**src/rtl/regfile_wb_arbiter.sv**
```systemverilog
// -----------------------------------------------------------------------------
// regfile_wb_arbiter
//
// Arbitrates register-file writeback between the ALU and the load unit. It
// also keeps a per-register scoreboard of outstanding writes.
//
// Each cycle at most one writeback is accepted. When both requesters are
// valid, the winner is chosen round-robin: the requester that was not granted
// last time wins. An accepted write reaches the register-file write port one
// cycle later, through registered outputs. Writes to x0 are accepted but
// discarded.
//
// The issue stage reserves a destination register by setting its pending
// bit. An accepted write clears that bit. If a write is accepted for a
// non-zero register that was not pending, the sticky err_unreserved flag is
// set.
//
// Ports
//   clk, reset_n                     clock, async active-low reset
//   alu_valid/addr/data, alu_ready   ALU writeback request / accept
//   lsu_valid/addr/data, lsu_ready   load-unit writeback request / accept
//   reserve_valid, reserve_addr      scoreboard reservation from issue
//   rf_write_enable/addr/data        registered register-file write port
//   pending                          scoreboard bitmap, bit n = xn outstanding
//   err_unreserved                   sticky unreserved-write flag
// -----------------------------------------------------------------------------
module regfile_wb_arbiter #(
  parameter int DATA_WIDTH = 32,
  parameter int ADDR_WIDTH = 5
) (
  input  logic                       clk,
  input  logic                       reset_n,
  input  logic                       alu_valid,
  input  logic [ADDR_WIDTH-1:0]      alu_addr,
  input  logic [DATA_WIDTH-1:0]      alu_data,
  output logic                       alu_ready,
  input  logic                       lsu_valid,
  input  logic [ADDR_WIDTH-1:0]      lsu_addr,
  input  logic [DATA_WIDTH-1:0]      lsu_data,
  output logic                       lsu_ready,
  input  logic                       reserve_valid,
  input  logic [ADDR_WIDTH-1:0]      reserve_addr,
  output logic                       rf_write_enable,
  output logic [ADDR_WIDTH-1:0]      rf_write_addr,
  output logic [DATA_WIDTH-1:0]      rf_write_data,
  output logic [(2**ADDR_WIDTH)-1:0] pending,
  output logic                       err_unreserved
);

  localparam int NUM_REGS = 2 ** ADDR_WIDTH;

  typedef enum logic {
    GRANT_ALU = 1'b0,
    GRANT_LSU = 1'b1
  } grant_e;

  grant_e                  last_grant_q, last_grant_d;
  logic                    wr_en_q, wr_en_d;
  logic [ADDR_WIDTH-1:0]   wr_addr_q, wr_addr_d;
  logic [DATA_WIDTH-1:0]   wr_data_q, wr_data_d;
  logic [NUM_REGS-1:0]     pending_q, pending_d;
  logic                    err_q, err_d;

  logic                    grant_alu, grant_lsu, accept;
  logic [ADDR_WIDTH-1:0]   acc_addr;
  logic [DATA_WIDTH-1:0]   acc_data;
  logic                    acc_nonzero;

  // Under contention, the requester that was not served last wins. Gating the
  // grants with reset_n keeps both ready outputs low while reset is held.
  assign grant_alu = reset_n && alu_valid && (!lsu_valid || last_grant_q == GRANT_LSU);
  assign grant_lsu = reset_n && lsu_valid && (!alu_valid || last_grant_q == GRANT_ALU);
  assign accept    = grant_alu || grant_lsu;

  assign alu_ready = grant_alu;
  assign lsu_ready = grant_lsu;

  assign acc_addr    = grant_alu ? alu_addr : lsu_addr;
  assign acc_data    = grant_alu ? alu_data : lsu_data;
  assign acc_nonzero = accept && (acc_addr != '0);

  always_comb begin
    // NOTE: every signal gets a default here first, so no path leaves a value
    // unassigned and no latch is inferred.
    last_grant_d = last_grant_q;
    wr_en_d      = 1'b0;
    wr_addr_d    = wr_addr_q;
    wr_data_d    = wr_data_q;
    pending_d    = pending_q;
    err_d        = err_q;

    if (accept) begin
      last_grant_d = grant_alu ? GRANT_ALU : GRANT_LSU;
    end

    // A write to x0 is accepted but discarded. Address and data are loaded
    // only for a real write, so they hold across idle and x0 cycles.
    if (acc_nonzero) begin
      wr_en_d   = 1'b1;
      wr_addr_d = acc_addr;
      wr_data_d = acc_data;
      pending_d[acc_addr] = 1'b0;
      if (!pending_q[acc_addr]) begin
        err_d = 1'b1;
      end
    end

    // The set is applied after the clear. A reservation on the same edge
    // comes from a younger instruction, so it must survive.
    if (reserve_valid && reserve_addr != '0) begin
      pending_d[reserve_addr] = 1'b1;
    end

    pending_d[0] = 1'b0;
  end

  // NOTE: the storage here is a flat bitmap of flops, not a RAM, so every
  // register can be cleared by the asynchronous reset.
  always_ff @(posedge clk or negedge reset_n) begin
    if (!reset_n) begin
      last_grant_q <= GRANT_LSU;
      wr_en_q      <= 1'b0;
      wr_addr_q    <= '0;
      wr_data_q    <= '0;
      pending_q    <= '0;
      err_q        <= 1'b0;
    end else begin
      // NOTE: non-blocking assignments, so every flop samples the pre-edge
      // values no matter how the statements are ordered.
      last_grant_q <= last_grant_d;
      wr_en_q      <= wr_en_d;
      wr_addr_q    <= wr_addr_d;
      wr_data_q    <= wr_data_d;
      pending_q    <= pending_d;
      err_q        <= err_d;
    end
  end

  assign rf_write_enable = wr_en_q;
  assign rf_write_addr   = wr_addr_q;
  assign rf_write_data   = wr_data_q;
  assign pending         = pending_q;
  assign err_unreserved  = err_q;

endmodule

```
**config.mk**
```make
export PLATFORM = ihp-sg13g2
export DESIGN_NAME = regfile_wb_arbiter
export DESIGN_NICKNAME = d
export VERILOG_FILES = /design/src/rtl/regfile_wb_arbiter.sv
export SDC_FILE = /design/constraint.sdc
export NUM_CORES = 1
export LEC_CHECK = 0
export BUFFER_PORTS_ARGS = -buffer_cell sg13g2_buf_2
export CAP_MARGIN = 25
export CORE_ASPECT_RATIO = 0.5
export CORE_MARGIN = 22
export CORE_UTILIZATION = 44
export CTS_BUF_LIST = sg13g2_buf_4
export CTS_CLUSTER_DIAMETER = 80
export DETAILED_ROUTE_END_ITERATION = 8
export PLACE_DENSITY = 0.72
export SLEW_MARGIN = 30
export SYNTH_ARGS = -nofsm -noshare
export SYNTH_HDL_FRONTEND = slang
export SYNTH_SLANG_ARGS = --single-unit
```
**constraint.sdc**
```tcl
create_clock -name clk -period 1.8 [get_ports clk]
set_input_delay 0.36 -clock clk [delete_from_list [all_inputs] [get_ports clk]]
set_output_delay 0.36 -clock clk [all_outputs]
set_load 0.01 [all_outputs]
```
==> summary.txt, run 1 <==
Run
  • Total of max-cap violations: 0

Worst setup path
  • Reg2Reg Depth: 9
  • CP Class: flip-flop to primary output
  • CP required: 1440 ps
  • Worst EP arrival: 1290 ps
  • Crit-path max FO: 8
  • CP endpoint kind: primary output
  • Reg2Reg Setup Slack: 210 ps
  • Startpoint Class: flip-flop

Finish
  • Final Non-Filler Cells: 573
  • Synth-to-layout area growth: 25.4%
  • Antenna diodes: 0
  • Final nets: 650
  • Ratio of cells with drive above 1 in the final layout: 32.1%
  • Filler cell count in the final layout: 835

Detailed routing
  • Pre-antenna DRT Iters: 4
  • Final WL: 17900 um
  • 1st-iter DRT viols: 251
  • Residual DRC: 0
  • Via Count: 3511
  • WL/cell: 31.3 um
  • Via-per-instance ratio: 6.13
  • Remaining antenna violation count: 0

Clock tree
  • Max clock buf depth: 2
  • # clock sinks: 71
  • Hold buffer count at cts: 0
  • Clk pin slew, worst setup/hold paths: 50 ps
  • Resize count post-CTS: 0
  • Clock root buffer: buf_4
  • CTS H-tree depth: 4
  • TritonCTS Buffers: 17
  • Setup bufs post-CTS: 0
  • Later-pin clock latency in the skew report: 290 ps
  • TritonCTS clock tree: built

GRT
  • Largest net degree at the start of global routing: 17
  • First-pass GRT wire length: 26400 um
  • Total congestion overflow: 0
  • Vias in the first global route: 3671
  • Total Routing Usage GR: 7.98%
  • Initial antenna violation count: 0

Die
  • Tapcells: 0
  • Row count: 23
  • Effective utilization at floorplan: 45.3%
  • Die Y: 133 um
  • Die area: 29700 um2
  • Io pins: 157
  • Chip width: 223 um
  • Area of the core: 15500 um2

Yosys
  • Synthesized flop and latch total: 71
  • Most used flip-flop cell after synthesis: dfrbpq_1
  • Syn_area_per_cell: 18.7 um2
  • Sequential area share after synthesis: 49.5%
  • Yosys Warn Count: 1
  • Mux share of post-synthesis cell area: 20.2%
  • Share of the synthesized area in the top cell type: 49.5%
  • Largest family of logic cells by synthesized area: multiplexers
  • Syn nets: 460
  • Commonest cells in the netlist: o21ai_1, mux2_1, dfrbpq_1
  • Synth Cell Area: 7030 um2
  • Top-count cell post-synth: o21ai_1
  • Post-synthesis cell count: 376
  • Synth area leaders: dfrbpq_1, mux2_1, o21ai_1
  • Synth cell types: 31
  • Xor/xnor share of the synthesized area: 0%
  • Simple-Gate Fraction of Synth Area: 11.6%
  • Cell taking the most area after synthesis: dfrbpq_1
  • Post-synthesis compound-gate area fraction: 14.0%

Run status
  • Failing checks: fanout limit
  • Status: complete, but fails checks

STA
  • Max-fanout violation count: 1
  • Post-Route Setup TNS: 0 ps
  • Fmax: 607 MHz
  • RSZ-0062 raised after global routing: false
  • # setup viols final: 0
  • Post-layout worst setup margin: 152 ps
  • Max-slew headroom: 87.6%
  • Worst clock skew: 6.39 ps
  • Final Hold Vio Count: 0
  • Fin crit period: 1650 ps
  • Max-slew violations: 0
  • Tcrit/Tclk final: 91.5%
  • Pin slew with the least headroom to its limit: 310 ps

Worst hold path
  • Worst hold path class: flip-flop to flip-flop
  • Hold path depth: 2

Place
  • Routability cong.: 0.515
  • Placement Setup Slack: 63.5 ps
  • DP HPWL: 14900 um
  • Input/output buffers: 155
  • Placed Instances: 547

Pwr
  • P per Cell Area: 496 nW/um2
  • Peak VDD IR: 3.31 mV
  • Design Power: 4.37 mW
  • Leakage power: 479 nW
## state kept, by name, summed over array words and instances, names as in the netlist
register and flops:
err_unreserved 1, last_grant_q 1, pending 31, rf_write_addr 5, rf_write_data 32, rf_write_enable 1
## worst max-delay path: stages (launching register included)
cell	delay, ps
dfrbpq_1	240
nand2_2	110
nand2_2	110
inv_2	70
buf_1	170
buf_2	180
buf_2	120
## metrics by stage
stage / instance area, um2 / hold slack, ps / util (%)
finish: 8810 / 291 / 56.7
global route: 8810 / 307 / 56.7
CTS: 8810 / 297 / 56.7
detailed placement: 8510 / 283 / 54.8
global placement: 8510 / 281 / 54.8
floorplan: 7030 / 284 / -
## where the power goes
part	switching [mW]	internal, mW
Combinational	0.456	0.473
Sequential	0.165	2.53
Clock	0.381	0.358
Total	1.00	3.36
## area by class of cell
type	instances	area, um2	area share [%]
multi-input cells	268	3230	36.6
tie cells	1	7.26	0.0824
clock inverters	9	49.0	0.556
inverters	9	50.8	0.577
flip-flops and latches	71	3480	39.5
repair buffers	198	1750	19.9
clock buffers	17	247	2.80
## layer usage
layer | vias up | routed length [um] | GRT usage, %
Metal4 | 0 | 241 | 0
Metal5 | - | 0 | 0
Metal2 | 1656 | 10000 | 20.5
Metal1 | 1798 | - | -
Metal3 | 57 | 7670 | 12.3
## cell families after synthesis
family	after synthesis
buffers and inverters	36
other	1
muxes	75
DFF	71
AOI/OAI and AO/OA	102
and+or+nand+nor	91
## final timing paths
path,start,end
worst min-delay path,rf_write_addr[1]$_DFFE_PN0P_,rf_write_addr[1]$_DFFE_PN0P_
worst min register to register,rf_write_addr[1]$_DFFE_PN0P_,rf_write_addr[1]$_DFFE_PN0P_
worst max register to register,last_grant_q$_DFFE_PN1P_,pending[22]$_DFF_PN0_
max in group asynchronous,reset_n,pending[9]$_DFF_PN0_
worst max-delay path,last_grant_q$_DFFE_PN1P_,alu_ready
min in group asynchronous,reset_n,last_grant_q$_DFFE_PN1P_
## cells in the final DEF (no fill, tap or decap), drive strengths merged
cell	Yosys	layout
nand4	5	5
and2	4	4
nand2b	15	15
tielo	1	1
nand3b	3	3
or2	8	8
mux4	3	3
a21o	4	4
a221oi	6	6
nor2b	6	6
nor2	10	10
nand3	10	10
o21ai	77	77
nor3	6	6
a22oi	5	5
inv	9	18
and4	1	1
mux2	72	72
or4	1	1
dfrbpq	71	71
buf	27	215
a21oi	10	10
nand2	21	21
and3	1	1
No activity file was read; power rests on OpenSTA's default activity.
==> run 2, diff against run 1 <==
--- a/config.mk
+++ b/config.mk
@@ -14,6 +14,7 @@
 export CTS_CLUSTER_DIAMETER = 80
 export DETAILED_ROUTE_END_ITERATION = 8
 export PLACE_DENSITY = 0.72
+export RECOVER_POWER = 50
 export SLEW_MARGIN = 30
 export SYNTH_ARGS = -nofsm -noshare
 export SYNTH_HDL_FRONTEND = slang
==> run 2 against run 1 <==
  * The run still ends with fanout limit unresolved
  * Sequential power is essentially flat
  * Combinational power down 7.8%
  * Non-clock buffer count stayed put
  * Clock skew is 0.68 ps lower
  * Worst hold slack improved by 0.51 ps
  * Final area down 1.5%
  * Flip-flop and latch count stayed put
  * Critical path depth is the same
  * Largest power group unchanged
==> summary.txt, run 2 (synthesized netlist as in run 1, its figures left out) <==
Detailed routing
  • WL/cell: 31.1 um
  • Residual DRC: 0
  • Remaining antenna violation count: 0
  • Pre-antenna DRT Iters: 5
  • Via Count: 3513
  • DR WL Metal4: 309 um
  • Via-per-instance ratio: 6.13
  • Final WL: 17800 um
  • WL Metal3: 7540 um
  • DRT Metal2 WL: 9940 um
  • 1st-iter DRT viols: 266

Worst setup path
  • Critical Path Max Stage Delay: 240 ps
  • Reg2Reg Setup Slack: 220 ps
  • Reg2reg end: pending[22]$_DFF_PN0_
  • Worst path slowest cell: dfrbpq_1
  • CP required: 1440 ps
  • Startpoint Class: flip-flop
  • CP endpoint kind: primary output
  • Worst reg2reg path startpoint: last_grant_q$_DFFE_PN1P_
  • CP Launch Point: last_grant_q$_DFFE_PN1P_
  • Reg2Reg Depth: 9
  • Crit-path max FO: 8
  • Worst path cell trace: nand2_2, nand2_2, inv_2, buf_1, buf_2, buf_2
  • CP Class: flip-flop to primary output
  • Worst EP arrival: 1290 ps

STA
  • Fmax: 607 MHz
  • Worst clock skew: 5.71 ps
  • Tcrit/Tclk final: 91.5%
  • Fin crit period: 1650 ps
  • RSZ-0062 raised after global routing: false
  • Pin slew with the least headroom to its limit: 308 ps
  • Final Hold Vio Count: 0
  • Max-fanout violation count: 1
  • Max-slew headroom: 87.7%
  • # setup viols final: 0
  • Post-Route Setup TNS: 0 ps
  • Worst hold margin: 292 ps
  • Post-layout worst setup margin: 154 ps
  • Max-slew violations: 0

Die
  • Row count: 23
  • Die Y: 133 um
  • Die area: 29700 um2
  • Tapcells: 0
  • Chip width: 223 um
  • Area of the core: 15500 um2
  • Effective utilization at floorplan: 45.3%
  • Io pins: 157

GRT
  • Total Routing Usage GR: 7.98%
  • Largest net degree at the start of global routing: 17
  • Initial antenna violation count: 0
  • Vias in the first global route: 3671
  • First-pass GRT wire length: 26400 um
  • Total congestion overflow: 0

Place
  • Input/output buffers: 155
  • Routability cong.: 0.515
  • Placement Setup Slack: 63.5 ps
  • DP HPWL: 14900 um
  • Placed Instances: 547

Pwr
  • P per Cell Area: 494 nW/um2
  • Design Power: 4.29 mW
  • Peak VDD IR: 4.46 mV
  • Leakage power: 479 nW

Worst hold path
  • Hold path depth: 2
  • Min-delay src: rf_write_addr[1]$_DFFE_PN0P_
  • Hold endpoint: rf_write_addr[1]$_DFFE_PN0P_
  • Worst hold path class: flip-flop to flip-flop

Clock tree
  • Later-pin clock latency in the skew report: 290 ps
  • TritonCTS Buffers: 17
  • # clock sinks: 71
  • Clk pin slew, worst setup/hold paths: 40 ps
  • Resize count post-CTS: 0
  • Hold buffer count at cts: 0
  • Clock root buffer: buf_4
  • Setup bufs post-CTS: 0
  • TritonCTS clock tree: built
  • CTS H-tree depth: 4
  • Max clock buf depth: 2

Run status
  • Status: complete, but fails checks
  • Failing checks: fanout limit

Finish
  • Synth-to-layout area growth: 23.5%
  • Ratio of cells with drive above 1 in the final layout: 19.5%
  • Final Non-Filler Cells: 573
  • Commonest non-fill, non-tap cell in the layout: buf_1
  • Most frequent cells in the layout: buf_1, buf_2, o21ai_1
  • Antenna diodes: 0
  • Final nets: 650
  • Max reg flops: 32
  • Filler cell count in the final layout: 865

Run
  • Total of max-cap violations: 0
## run 2: cell count changes in the layout (fill, tap and decap cells not counted)
cell | previous run | this run
buf_1 | 37 | 108
buf_2 | 159 | 88
nand2_1 | 18 | 19
nand2_2 | 3 | 2
## run 2: final cells by class
| class | instances | area (um2) | share of cell area, % |
|---|---|---|---|
| clock buffers | 17 | 247 | 2.84 |
| clock inverters | 9 | 49.0 | 0.565 |
| inverters | 9 | 50.8 | 0.586 |
| multi-input cells | 268 | 3220 | 37.1 |
| flip-flops and latches | 71 | 3480 | 40.1 |
| tie cells | 1 | 7.26 | 0.0837 |
| repair buffers | 198 | 1620 | 18.7 |
## run 2: per-layer routing
layer / part of all wire [%] / global-route usage, %
Metal5: 0.056 / 0
Metal4: 1.7 / 0
Metal3: 42 / 12.3
Metal2: 56 / 20.5
## run 2: how the worst max path moves through the flow
| stage | to |
|---|---|
| final | alu_ready |
| after global routing | alu_ready |
| after CTS | alu_ready |
| after detailed placement | err_unreserved$_DFFE_PN0P_ |
| after global placement | err_unreserved$_DFFE_PN0P_ |
| after floorplan | err_unreserved$_DFFE_PN0P_ |
## run 2: report_power, final
group          switching, mW  total [mW]  internal [mW]
logic                  0.450       0.857          0.407
clock network          0.380       0.739          0.358
registers              0.159        2.69           2.53
## run 2: metrics by stage
step | area [um2] | utilization [%]
4_1_cts | 8810 | 56.7
3_3_place_gp | 8510 | 54.8
3_5_place_dp | 8510 | 54.8
2_1_floorplan | 7030 | -
6_report | 8670 | 55.9
5_1_grt | 8670 | 55.9
## run 2: worst max-delay path, delay by kind of cell, from the launching register on
| kind | cells | cell delay (ps) |
|---|---|---|
| buffers and inverters | 4 | 540 |
| and+or+nand+nor | 2 | 220 |
| DFF | 1 | 240 |
==> run 3, diff against run 2 <==
--- a/config.mk
+++ b/config.mk
@@ -5,8 +5,7 @@
 export SDC_FILE = /design/constraint.sdc
 export NUM_CORES = 1
 export LEC_CHECK = 0
-export BUFFER_PORTS_ARGS = -buffer_cell sg13g2_buf_2
-export CAP_MARGIN = 25
+export BUFFER_PORTS_ARGS = -buffer_cell sg13g2_buf_4
 export CORE_ASPECT_RATIO = 0.5
 export CORE_MARGIN = 22
 export CORE_UTILIZATION = 44
==> run 3 against run 2 <==
  * The flow still finishes with violations (fanout limit)
  * Via count fell by 1.8%
  * Largest power group unchanged
  * Global-route usage up 0.16 points
  * Register-to-register slack gained 20 ps
  * Wire length rose by 1.2%
  * Flip-flop and latch count unchanged
  * Power rose by 3.1%
  * Core utilization up 4.5 points
  * Die area unchanged
==> summary.txt, run 3 (synthesized netlist as in run 1, its figures left out) <==
STA
  • Final Hold Vio Count: 0
  • Max-slew violations: 0
  • # setup viols final: 0
  • Post-Route Setup TNS: 0 ps
  • Fmax: 623 MHz
  • Tcrit/Tclk final: 89.2%
  • Max-slew headroom: 88.2%
  • Worst clock skew: 8.97 ps
  • Worst hold margin: 290 ps
  • Pin slew with the least headroom to its limit: 296 ps
  • Fin crit period: 1610 ps
  • Max-fanout violation count: 1
  • RSZ-0062 raised after global routing: false

Die
  • Effective utilization at floorplan: 45.3%
  • Io pins: 157
  • Row count: 23
  • Die area: 29700 um2
  • Chip width: 223 um
  • Die Y: 133 um
  • Tapcells: 0
  • Area of the core: 15500 um2

Detailed routing
  • 1st-iter DRT viols: 207
  • Via-per-instance ratio: 6.07
  • Final WL: 18000 um
  • Residual DRC: 0
  • WL/cell: 31.7 um
  • Pre-antenna DRT Iters: 4
  • Via Count: 3449
  • Remaining antenna violation count: 0

GRT
  • Initial antenna violation count: 0
  • Total Routing Usage GR: 8.13%
  • Total congestion overflow: 0
  • Largest net degree at the start of global routing: 17
  • First-pass GRT wire length: 26900 um
  • Vias in the first global route: 3730

Place
  • Input/output buffers: 155
  • Routability cong.: 0.517
  • DP HPWL: 15100 um

Clock tree
  • TritonCTS Buffers: 17
  • Clk pin slew, worst setup/hold paths: 40 ps
  • Resize count post-CTS: 0
  • CTS H-tree depth: 4
  • Later-pin clock latency in the skew report: 290 ps
  • # clock sinks: 71
  • Clock root buffer: buf_4
  • Hold buffer count at cts: 0
  • Setup bufs post-CTS: 0
  • Max clock buf depth: 2
  • TritonCTS clock tree: built

Worst setup path
  • Startpoint Class: input pin
  • CP required: 1440 ps
  • CP endpoint kind: primary output
  • Reg2reg end: err_unreserved$_DFFE_PN0P_
  • Worst reg2reg path startpoint: last_grant_q$_DFFE_PN1P_
  • Reg2Reg Setup Slack: 240 ps
  • Worst EP arrival: 1250 ps
  • Reg2Reg Depth: 7
  • CP Class: input pin to primary output
  • Crit-path max FO: 8

Finish
  • Antenna diodes: 0
  • Final nets: 645
  • Multi-input gate area: 3230 um2
  • Most frequent cells in the layout: buf_4, o21ai_1, mux2_1
  • Synth-to-layout area growth: 33.4%
  • Filler cell count in the final layout: 797
  • Max reg flops: 32
  • Ratio of cells with drive above 1 in the final layout: 23.9%
  • Commonest non-fill, non-tap cell in the layout: buf_4
  • Register area: 3480 um2

Pwr
  • Leakage power: 455 nW
  • P per Cell Area: 472 nW/um2
  • Peak VDD IR: 6.84 mV

Run
  • Total of max-cap violations: 0

Worst hold path
  • Worst hold path class: flip-flop to flip-flop
  • Min-delay src: rf_write_addr[1]$_DFFE_PN0P_
  • Hold path depth: 2
  • Hold endpoint: rf_write_addr[1]$_DFFE_PN0P_

Run status
  • Status: complete, but fails checks
  • Failing checks: fanout limit
-- run 3: changes by cell type in the layout (fill, tap and decap cells not counted), sizes merged --
cell / previous run / this run
dlygate4sd2: 0 / 9
buf: 215 / 201
-- run 3: final cells by class --
type | count | area share (%)
inverter | 9 | 0.542
clock buffer | 17 | 2.63
timing repair buffer | 193 | 24.7
sequential | 71 | 37.1
clock inverter | 9 | 0.523
tie | 1 | 0.0774
multi-input combinational | 268 | 34.4
-- run 3: worst max path at each step --
stage | to | startpoint | slack [ps] | depth (start not counted)
2_1_floorplan | err_unreserved$_DFFE_PN0P_ | lsu_valid | 150 | 11
3_3_place_gp | err_unreserved$_DFFE_PN0P_ | reset_n | 100 | 8
3_5_place_dp | err_unreserved$_DFFE_PN0P_ | reset_n | 50 | 8
4_1_cts | alu_ready | last_grant_q$_DFFE_PN1P_ | 180 | 7
5_1_grt | alu_ready | last_grant_q$_DFFE_PN1P_ | 60 | 7
6_report | alu_ready | reset_n | 190 | 8
-- run 3: layer usage --
| layer | track usage [%] | vias to the layer above | wire, um |
|---|---|---|---|
| Metal5 | 0 | - | 0 |
| Metal4 | 0 | 0 | 486 |
| Metal3 | 12.6 | 69 | 7550 |
| Metal2 | 20.9 | 1595 | 9960 |
| Metal1 | - | 1785 | - |
-- run 3: per-stage QoR --
stage	utilization, %	setup WS [ps]	instances	instance area [um2]	total power, mW
3_5_place_dp	60.5	46.0	542	9390	3.86
5_1_grt	60.4	56.6	568	9370	4.62
4_1_cts	62.4	176	568	9680	4.59
6_report	60.4	195	568	9370	4.42
3_3_place_gp	60.5	96.1	542	9390	3.84
2_1_floorplan	-	153	376	7030	3.16
-- run 3: worst max-delay path: stages --
cell	delay, ps
buf_4	80
and2_1	180
nand2_2	120
inv_2	100
buf_4	140
buf_8	90
buf_8	80
buf_4	90
-- run 3: power by group --
group / total [mW] / internal (mW) / switching (mW)
Clock: 0.729 / 0.358 / 0.370
Sequential: 2.69 / 2.53 / 0.159
Combinational: 0.999 / 0.542 / 0.457
Total: 4.42 / 3.43 / 0.986
